$ cat config.mk
export PLATFORM = asap7
export DESIGN_NAME = dmem_arbiter
export DESIGN_NICKNAME = d
export VERILOG_FILES = /design/src/rtl/dmem_arbiter.sv
export SDC_FILE = /design/constraint.sdc
export NUM_CORES = 1
export LEC_CHECK = 0
export BUFFER_PORTS_ARGS = -buffer_cell BUFx2_ASAP7_75t_R
export CORE_MARGIN = 1.5
export CORE_UTILIZATION = 50
export CORNER = BC
export CTS_CLUSTER_DIAMETER = 10
export DETAILED_ROUTE_END_ITERATION = 16
export GPL_TIMING_DRIVEN = 0
export PLACE_DENSITY = 0.87
export SYNTH_ARGS = -nofsm -noshare
export SYNTH_HDL_FRONTEND = slang
export SYNTH_SLANG_ARGS = --single-unit
$ cat constraint.sdc
# times in ps, capacitances in fF
create_clock -name clock -period 400 [get_ports clock]
set_input_delay 80 -clock clock [delete_from_list [all_inputs] [get_ports clock]]
set_output_delay 80 -clock clock [all_outputs]
set_load 3 [all_outputs]
$ cat src/rtl/dmem_arbiter.sv
// Two-port arbiter sharing one single-port data RAM between port A (CPU) and port B.
// Optional build macro DMEM_ARB_STATS_EN adds grant/conflict debug counters.
module dmem_arbiter #(
  parameter int ADDR_W       = 12,
  parameter int DATA_W       = 32,
  parameter int READ_LATENCY = 1,
  parameter int PRIORITY_A   = 1,
  parameter int MAX_WAIT     = 8
) (
  input  logic              clock,
  input  logic              anti_reset,
  input  logic              a_req,
  input  logic              a_we,
  input  logic [ADDR_W-1:0] a_addr,
  input  logic [DATA_W-1:0] a_wdata,
  input  logic              b_req,
  input  logic              b_we,
  input  logic [ADDR_W-1:0] b_addr,
  input  logic [DATA_W-1:0] b_wdata,
  output logic              a_gnt,
  output logic              b_gnt,
  output logic              a_rvalid,
  output logic              b_rvalid,
  output logic [DATA_W-1:0] a_rdata,
  output logic [DATA_W-1:0] b_rdata,
  output logic              ram_wEn,
  output logic [ADDR_W-1:0] ram_addr,
  output logic [DATA_W-1:0] ram_dataIn,
  input  logic [DATA_W-1:0] ram_dataOut
`ifdef DMEM_ARB_STATS_EN
  ,
  output logic [31:0]       stat_a_grants,
  output logic [31:0]       stat_b_grants,
  output logic [31:0]       stat_conflicts
`endif
);

  localparam int WAIT_W = $clog2(MAX_WAIT + 1);

  typedef enum logic {PORT_A = 1'b0, PORT_B = 1'b1} port_e;

  port_e                   r_last_gnt;
  logic [WAIT_W-1:0]       r_wait_cnt;
  logic [READ_LATENCY-1:0] r_tag_valid;
  logic [READ_LATENCY-1:0] r_tag_port;
  logic                    r_a_rvalid, r_b_rvalid;
  logic [DATA_W-1:0]       r_a_rdata, r_b_rdata;
  logic                    w_a_gnt, w_b_gnt, w_wait_full, w_rd_issue;
  logic                    w_exit_a, w_exit_b;

  assign w_wait_full = (r_wait_cnt == WAIT_W'(MAX_WAIT));

  // Grants are masked during reset so nothing reaches the RAM while it is held.
  // NOTE: every output of a combinational block gets a default first; otherwise a missed branch infers a latch.
  always_comb begin
    w_a_gnt = 1'b0;
    w_b_gnt = 1'b0;
    if (anti_reset) begin
      if (PRIORITY_A != 0) begin
        w_b_gnt = b_req & (~a_req | w_wait_full);
        w_a_gnt = a_req & ~w_b_gnt;
      end else if (a_req & b_req) begin
        w_a_gnt = (r_last_gnt == PORT_B);
        w_b_gnt = (r_last_gnt == PORT_A);
      end else begin
        w_a_gnt = a_req;
        w_b_gnt = b_req;
      end
    end
  end

  assign a_gnt = w_a_gnt;
  assign b_gnt = w_b_gnt;

  always_comb begin
    ram_wEn    = 1'b0;
    ram_addr   = '0;
    ram_dataIn = '0;
    if (w_a_gnt) begin
      ram_wEn    = a_we;
      ram_addr   = a_addr;
      ram_dataIn = a_wdata;
    end else if (w_b_gnt) begin
      ram_wEn    = b_we;
      ram_addr   = b_addr;
      ram_dataIn = b_wdata;
    end
  end

  // NOTE: sequential state uses non-blocking assignments so every register samples pre-edge values.
  always_ff @(posedge clock or negedge anti_reset) begin
    if (!anti_reset) begin
      r_last_gnt <= PORT_B;
      r_wait_cnt <= '0;
    end else begin
      if (w_a_gnt)      r_last_gnt <= PORT_A;
      else if (w_b_gnt) r_last_gnt <= PORT_B;

      if (PRIORITY_A == 0 || !b_req || w_b_gnt) r_wait_cnt <= '0;
      else if (!w_wait_full)                    r_wait_cnt <= r_wait_cnt + WAIT_W'(1);
    end
  end

  assign w_rd_issue = (w_a_gnt & ~a_we) | (w_b_gnt & ~b_we);
  assign w_exit_a   = r_tag_valid[READ_LATENCY-1] & ~r_tag_port[READ_LATENCY-1];
  assign w_exit_b   = r_tag_valid[READ_LATENCY-1] &  r_tag_port[READ_LATENCY-1];

  // NOTE: the tag pipe is control state and is reset so in-flight reads are dropped; the data regs only need a known value.
  always_ff @(posedge clock or negedge anti_reset) begin
    if (!anti_reset) begin
      r_tag_valid <= '0;
      r_tag_port  <= '0;
      r_a_rvalid  <= 1'b0;
      r_b_rvalid  <= 1'b0;
      r_a_rdata   <= '0;
      r_b_rdata   <= '0;
    end else begin
      r_tag_valid[0] <= w_rd_issue;
      r_tag_port[0]  <= w_b_gnt;
      for (int i = 1; i < READ_LATENCY; i++) begin
        r_tag_valid[i] <= r_tag_valid[i-1];
        r_tag_port[i]  <= r_tag_port[i-1];
      end
      r_a_rvalid <= w_exit_a;
      r_b_rvalid <= w_exit_b;
      if (w_exit_a) r_a_rdata <= ram_dataOut;
      if (w_exit_b) r_b_rdata <= ram_dataOut;
    end
  end

  assign a_rvalid = r_a_rvalid;
  assign b_rvalid = r_b_rvalid;
  assign a_rdata  = r_a_rdata;
  assign b_rdata  = r_b_rdata;

`ifdef DMEM_ARB_STATS_EN
  logic [31:0] r_stat_a, r_stat_b, r_stat_c;

  always_ff @(posedge clock or negedge anti_reset) begin
    if (!anti_reset) begin
      r_stat_a <= '0;
      r_stat_b <= '0;
      r_stat_c <= '0;
    end else begin
      if (w_a_gnt)       r_stat_a <= r_stat_a + 32'd1;
      if (w_b_gnt)       r_stat_b <= r_stat_b + 32'd1;
      if (a_req & b_req) r_stat_c <= r_stat_c + 32'd1;
    end
  end

  assign stat_a_grants  = r_stat_a;
  assign stat_b_grants  = r_stat_b;
  assign stat_conflicts = r_stat_c;
`endif

endmodule

==> results.sh, run 1 <==
export IMPL_status="complete, no violations"
export IMPL_fillers=617
export IMPL_cts_reportedPaths_clkPinSlew_ps=19
export IMPL_cts_resized=0
export IMPL_yosys_top_cells_area="DFFASRHQNx1 45%, AND3x1 18%, AO21x1 9.3%"
export IMPL_cts_made_buffers=9
export IMPL_row_count=40
export IMPL_wire_per_inst_um=2.02
export IMPL_pin_count=239
export IMPL_n_antenna_cell=0
export IMPL_r2r_slack_ps=236
export IMPL_crit_arrival_ps=288
export IMPL_period_share_pct=91.9
export IMPL_required_ps=320
export IMPL_hold_path_class="in2reg"
export IMPL_place_gp_congestion=0.580
export IMPL_viasPerCell=6.33
export IMPL_yosysUniqueCellTypes=20
export IMPL_cts_sinks=72
export IMPL_p_leak_uw=0.0438
export IMPL_power_per_cell_area_nw_per_um2=9710
export IMPL_fin_skew_ps=2.87
export IMPL_synth_xor_area_share_pct=0.267
export IMPL_dr_pass1_iters=4
export IMPL_wl_m2_um=531
export IMPL_ant_nets=0
export IMPL_post_cts_setup_buffers=0
export IMPL_rsz0062_at_grt="false"
export IMPL_die_w_um=14.0
export IMPL_p_switching_uw=298
export IMPL_synth_simple_area_share_pct=24.5
export IMPL_dpl_cell_count=863
export IMPL_synth_top_area_share_pct=45.4
export IMPL_synth_fa_ha_area_share_pct=0
export IMPL_p_sw_share_pct=36.3
export IMPL_coreArea_um2=118
export IMPL_first_iter_violations=102
export IMPL_cts_tree="done"
export IMPL_worst_pin_slew_ps=287
export IMPL_p_comb_share_pct=39.9
export IMPL_synth_top_area_cell="DFFASRHQNx1"
export IMPL_layout_commonest_cell="BUFx2"
export IMPL_overflow=0
export IMPL_yosysWarnings=1
export IMPL_ys_ff_latch=72
export IMPL_cp_end_kind="output port"
export IMPL_wl_m4_um=352
export IMPL_route_detailed_drc=0
export IMPL_relSlewSlack_pct=10.3
export IMPL_final_cell_mix="272 x BUFx2, 126 x AND3x1, 74 x INVx1"
export IMPL_pwr_share_clk_pct=22.0
export IMPL_htree_levels=3
export IMPL_insertion_delay_ps=46
export IMPL_grt_usage_pct=10.9
export IMPL_setup_violations=0
export IMPL_wirelength_um=1780
export IMPL_p_int_uw=523
export IMPL_io_buffer_count=238
export IMPL_drive_gt1_share_pct=43.8
export IMPL_yosysSeqAreaShare_pct=45.4
export IMPL_grt_max_degree=78
export IMPL_syn_inst=474
export IMPL_seq_area_um2=27.3
export IMPL_die_y_um=14.0
export IMPL_fin_cells=879
export IMPL_initial_utilization_pct=51.0
export IMPL_ir_drop_mv=5.70
export IMPL_routed_wl_m3_um=783
export IMPL_synth_compound_area_share_pct=18.4
export IMPL_maxCapViolCount=0
export IMPL_hpwl_um=1450
export IMPL_cts_buffer_depth=2
export IMPL_grt_pass1_wl_um=2760
export IMPL_drv_slew=0
export IMPL_clock_root_buffer="BUFx4"
export IMPL_criticalPathCategory="in2out"
export IMPL_die_area_um2=195
export IMPL_fin_tns_setup_ps=0
export IMPL_synth_area_um2=60.1
export IMPL_fmax_mhz=2720
export IMPL_finalCriticalPeriod_ps=368
export IMPL_pwr_share_seq_pct=38.1
export IMPL_path_max_fanout=77
export IMPL_avgSynthCellArea_um2=0.127
export IMPL_multi_input_area_um2=26.0
export IMPL_synth_comb_area_leader="simple AND/OR/NAND/NOR gates"
export IMPL_start_kind="input port"
export IMPL_vias=5563
export IMPL_first_global_vias=5473
export IMPL_hold_viol=0
export IMPL_area_delta_synth_final_pct=40.6
export IMPL_fin_nets=920
export IMPL_hold_buffers=0
==> sequential cells by signal (all words and copies together), names as in the netlist <==
register	cells
a_rdata	32
b_rdata	32
r_wait_cnt	4
a_rvalid	1
b_rvalid	1
r_tag_port	1
r_tag_valid	1
==> Yosys cell counts, drive strengths merged <==
cell type / n
AND2: 2
AND3: 126
AO21: 64
AO31: 1
AOI21: 2
BUF: 42
DFFASRHQN: 72
INV: 74
NAND2: 4
NOR2: 33
OA21: 48
OA211: 1
OR2: 1
OR3: 1
OR4: 1
TIEHI: 1
XNOR2: 1
==> layer usage <==
layer / track usage, % / share of wire [%]
M4: 9.02 / 20
M6: 0 / 0
M7: 0 / 0
M3: 20.3 / 44
M2: 20.6 / 30
M5: 4.24 / 6.3
==> final timing paths <==
path	startpoint	end	depth (start not counted)
max	anti_reset	b_gnt	4
min	ram_dataOut[24]	b_rdata[24]$_DFFE_PN0P_	2
max reg2reg	r_tag_port$_DFF_PN0_	b_rdata[17]$_DFFE_PN0P_	6
min reg2reg	a_rdata[19]$_DFFE_PN0P_	a_rdata[19]$_DFFE_PN0P_	2
max in group asynchronous	anti_reset	b_rdata[8]$_DFFE_PN0P_	1
min in group asynchronous	anti_reset	a_rdata[27]$_DFFE_PN0P_	1
==> power by group through the flow <==
stage	Combinational [uW]	Clock, uW	Sequential [uW]
2_1_floorplan	206	0	315
3_3_place_gp	325	0	318
3_5_place_dp	328	0	319
4_1_cts	329	182	313
5_1_grt	343	191	315
6_report	327	181	313
==> area by class of cell <==
cell class	instances	share of cell area [%]
tap	80	2.76
buffer	42	4.21
clock buffer	12	1.54
inverter	74	3.83
tie	72	3.73
multi-input combinational	285	30.7
sequential	72	32.3
timing repair buffer	238	20.5
clock inverter	4	0.397
==> worst max-delay path: stages <==
cell,delay (ps)
BUFx2,80
BUFx2,48
AND3x1,24
BUFx2,18
==> metrics by stage <==
step	power, uW	worst slack, ps	area, um^2	hold slack [ps]	utilization [%]
after floorplan	521	134	63.2	51.0	-
after global placement	643	41.5	82.9	47.6	70.3
after detailed placement	647	37.3	82.9	47.6	70.3
after CTS	825	37.1	84.5	45.1	71.7
after global routing	849	13.5	84.5	42.9	71.7
final	821	32.3	84.5	45.7	71.7
==> kinds of logic (layout without fill, tap and decap cells) <==
logic type | after synthesis | in the layout
compound gates | 116 | 116
buf+inv | 116 | 370
flops | 72 | 72
simple gates | 168 | 168
xor+xnor | 1 | 1
other cells | 1 | 72
No activity file was read; power rests on OpenSTA's default activity.
==> run 2, diff against run 1 <==
--- a/config.mk
+++ b/config.mk
@@ -6,13 +6,14 @@
 export NUM_CORES = 1
 export LEC_CHECK = 0
 export BUFFER_PORTS_ARGS = -buffer_cell BUFx2_ASAP7_75t_R
+export CORE_ASPECT_RATIO = 0.6
 export CORE_MARGIN = 1.5
 export CORE_UTILIZATION = 50
 export CORNER = BC
 export CTS_CLUSTER_DIAMETER = 10
 export DETAILED_ROUTE_END_ITERATION = 16
-export GPL_TIMING_DRIVEN = 0
 export PLACE_DENSITY = 0.87
+export SKIP_CTS_REPAIR_TIMING = 1
 export SYNTH_ARGS = -nofsm -noshare
 export SYNTH_HDL_FRONTEND = slang
 export SYNTH_SLANG_ARGS = --single-unit
==> run 2 against run 1 <==
Net effect: die area grew 1.1%; final cell count shrank 5.8%; clock skew shrank 0.31 ps; worst hold slack lost 0.39 ps; first-iteration DRC count grew 110%; via count grew 2.2%; wire length shrank 0.17%; maximum frequency grew 7.3%.
==> results.sh, run 2 (same netlist as run 1, synthesis figures left out) <==
export IMPL_drv_slew=0
export IMPL_r2r_cells=4
export IMPL_insertion_delay_ps=46
export IMPL_row_count=31
export IMPL_dr_pass1_iters=2
export IMPL_die_area_um2=197
export IMPL_ant_nets=0
export IMPL_maxCapViolCount=0
export IMPL_coreArea_um2=118
export IMPL_ir_drop_mv=3.13
export IMPL_required_ps=320
export IMPL_die_w_um=17.2
export IMPL_fin_skew_ps=2.56
export IMPL_cts_made_buffers=9
export IMPL_cts_reportedPaths_clkPinSlew_ps=18
export IMPL_whs_ps=45.3
export IMPL_pin_count=239
export IMPL_hpwl_um=1370
export IMPL_p_total_uw=841
export IMPL_die_y_um=11.5
export IMPL_io_buffer_count=238
export IMPL_max_stage_delay_ps=61
export IMPL_cts_sinks=72
export IMPL_viasPerCell=6.86
export IMPL_final_cell_mix="238 x BUFx2, 126 x AND3x1, 74 x INVx1"
export IMPL_layout_commonest_cell="BUFx2"
export IMPL_p_leak_uw=0.0413
export IMPL_setup_violations=0
export IMPL_route_detailed_drc=0
export IMPL_place_gp_congestion=0.621
export IMPL_worst_pin_slew_ps=243
export IMPL_cp_end_kind="output port"
export IMPL_crit_path_cell_trace="AND2x2 > AO31x2 > AND3x1 > OA21x2 > BUFx2"
export IMPL_power_per_cell_area_nw_per_um2=10300
export IMPL_drive_gt1_share_pct=41.5
export IMPL_wire_per_inst_um=2.14
export IMPL_reg2reg_to="b_rdata[6]$_DFFE_PN0P_"
export IMPL_htree_levels=3
export IMPL_finalCriticalPeriod_ps=343
export IMPL_vias=5684
export IMPL_cts_tree="done"
export IMPL_period_share_pct=85.6
export IMPL_grt_max_degree=66
export IMPL_grt_pass1_wl_um=2730
export IMPL_first_iter_violations=215
export IMPL_hold_viol=0
export IMPL_relSlewSlack_pct=24.1
export IMPL_cts_buffer_depth=2
export IMPL_hold_end="b_rdata[28]$_DFFE_PN0P_"
export IMPL_n_antenna_cell=0
export IMPL_initial_utilization_pct=50.9
export IMPL_status="complete, no violations"
export IMPL_min_delay_start="ram_dataOut[28]"
export IMPL_overflow=0
export IMPL_clock_root_buffer="BUFx4"
export IMPL_area_delta_synth_final_pct=35.7
export IMPL_hold_path_class="in2reg"
export IMPL_fin_tns_setup_ps=0
export IMPL_fin_nets=888
export IMPL_path_max_fanout=48
export IMPL_rsz0062_at_grt="false"
export IMPL_r2r_start="r_tag_port$_DFF_PN0_"
export IMPL_criticalPathCategory="reg2out"
export IMPL_first_global_vias=5305
export IMPL_crit_path_top_delay_cell="AO31x2"
export IMPL_grt_usage_pct=10.6
export IMPL_r2r_slack_ps=129
export IMPL_whs_path_depth=2
export IMPL_wirelength_um=1780
export IMPL_crit_arrival_ps=263
export IMPL_start_kind="flop"
export IMPL_fmax_mhz=2920
[run 2: worst max-delay path by stage]
| stage | start | to | slack (ps) | cells after the start |
|---|---|---|---|---|
| floorplan | b_req | ram_dataIn[10] | 134 | 6 |
| global placement | a_req | ram_dataIn[24] | 85 | 6 |
| detailed placement | a_req | ram_dataIn[29] | 84 | 6 |
| CTS | r_wait_cnt[1]$_DFFE_PN0P_ | ram_dataIn[29] | 66 | 5 |
| global route | r_wait_cnt[1]$_DFFE_PN0P_ | ram_dataIn[29] | 54 | 5 |
| finish | r_wait_cnt[1]$_DFFE_PN0P_ | ram_dataIn[29] | 57 | 5 |
[run 2: where the power goes]
group          switching [uW]  total (uW)  internal, uW
sequential               29.9         313           283
clock                    99.2         203           104
combinational             170         325           155
total                     300         841           542
[run 2: cell type report]
cell class / instances / area, um^2
fillers: 636 / 36.4
repair buffers: 248 / 18.2
multi-input cells: 285 / 26.0
tie cells: 72 / 3.15
flip-flops and latches: 72 / 27.3
clock buffers: 12 / 1.56
inverters: 74 / 3.24
well taps: 62 / 1.81
clock inverters: 3 / 0.277
[run 2: metal layers]
layer	wire, um	global-route usage (%)
M4	347	8.12
M2	552	21.9
M3	726	18.0
M5	148	5.11
M7	0	0
M6	0	0
[run 2: worst max-delay path, delay by kind of cell (launching register included)]
family / cells / cell delay [ps]
AO/OA/AOI/OAI: 2 / 77
flip-flops: 1 / 56
AND/OR/NAND/NOR: 2 / 48
buffers and inverters: 1 / 17
[run 2: stage by stage]
step / utilization, % / instance area, um^2 / std cells / worst slack (ps)
finish: 69.1 / 81.6 / 828 / 57.4
detailed placement: 67.6 / 79.7 / 813 / 83.6
CTS: 69.1 / 81.6 / 828 / 66.0
global route: 69.1 / 81.6 / 828 / 53.7
floorplan: - / 63.2 / 545 / 134
global placement: 67.6 / 79.7 / 813 / 85.5
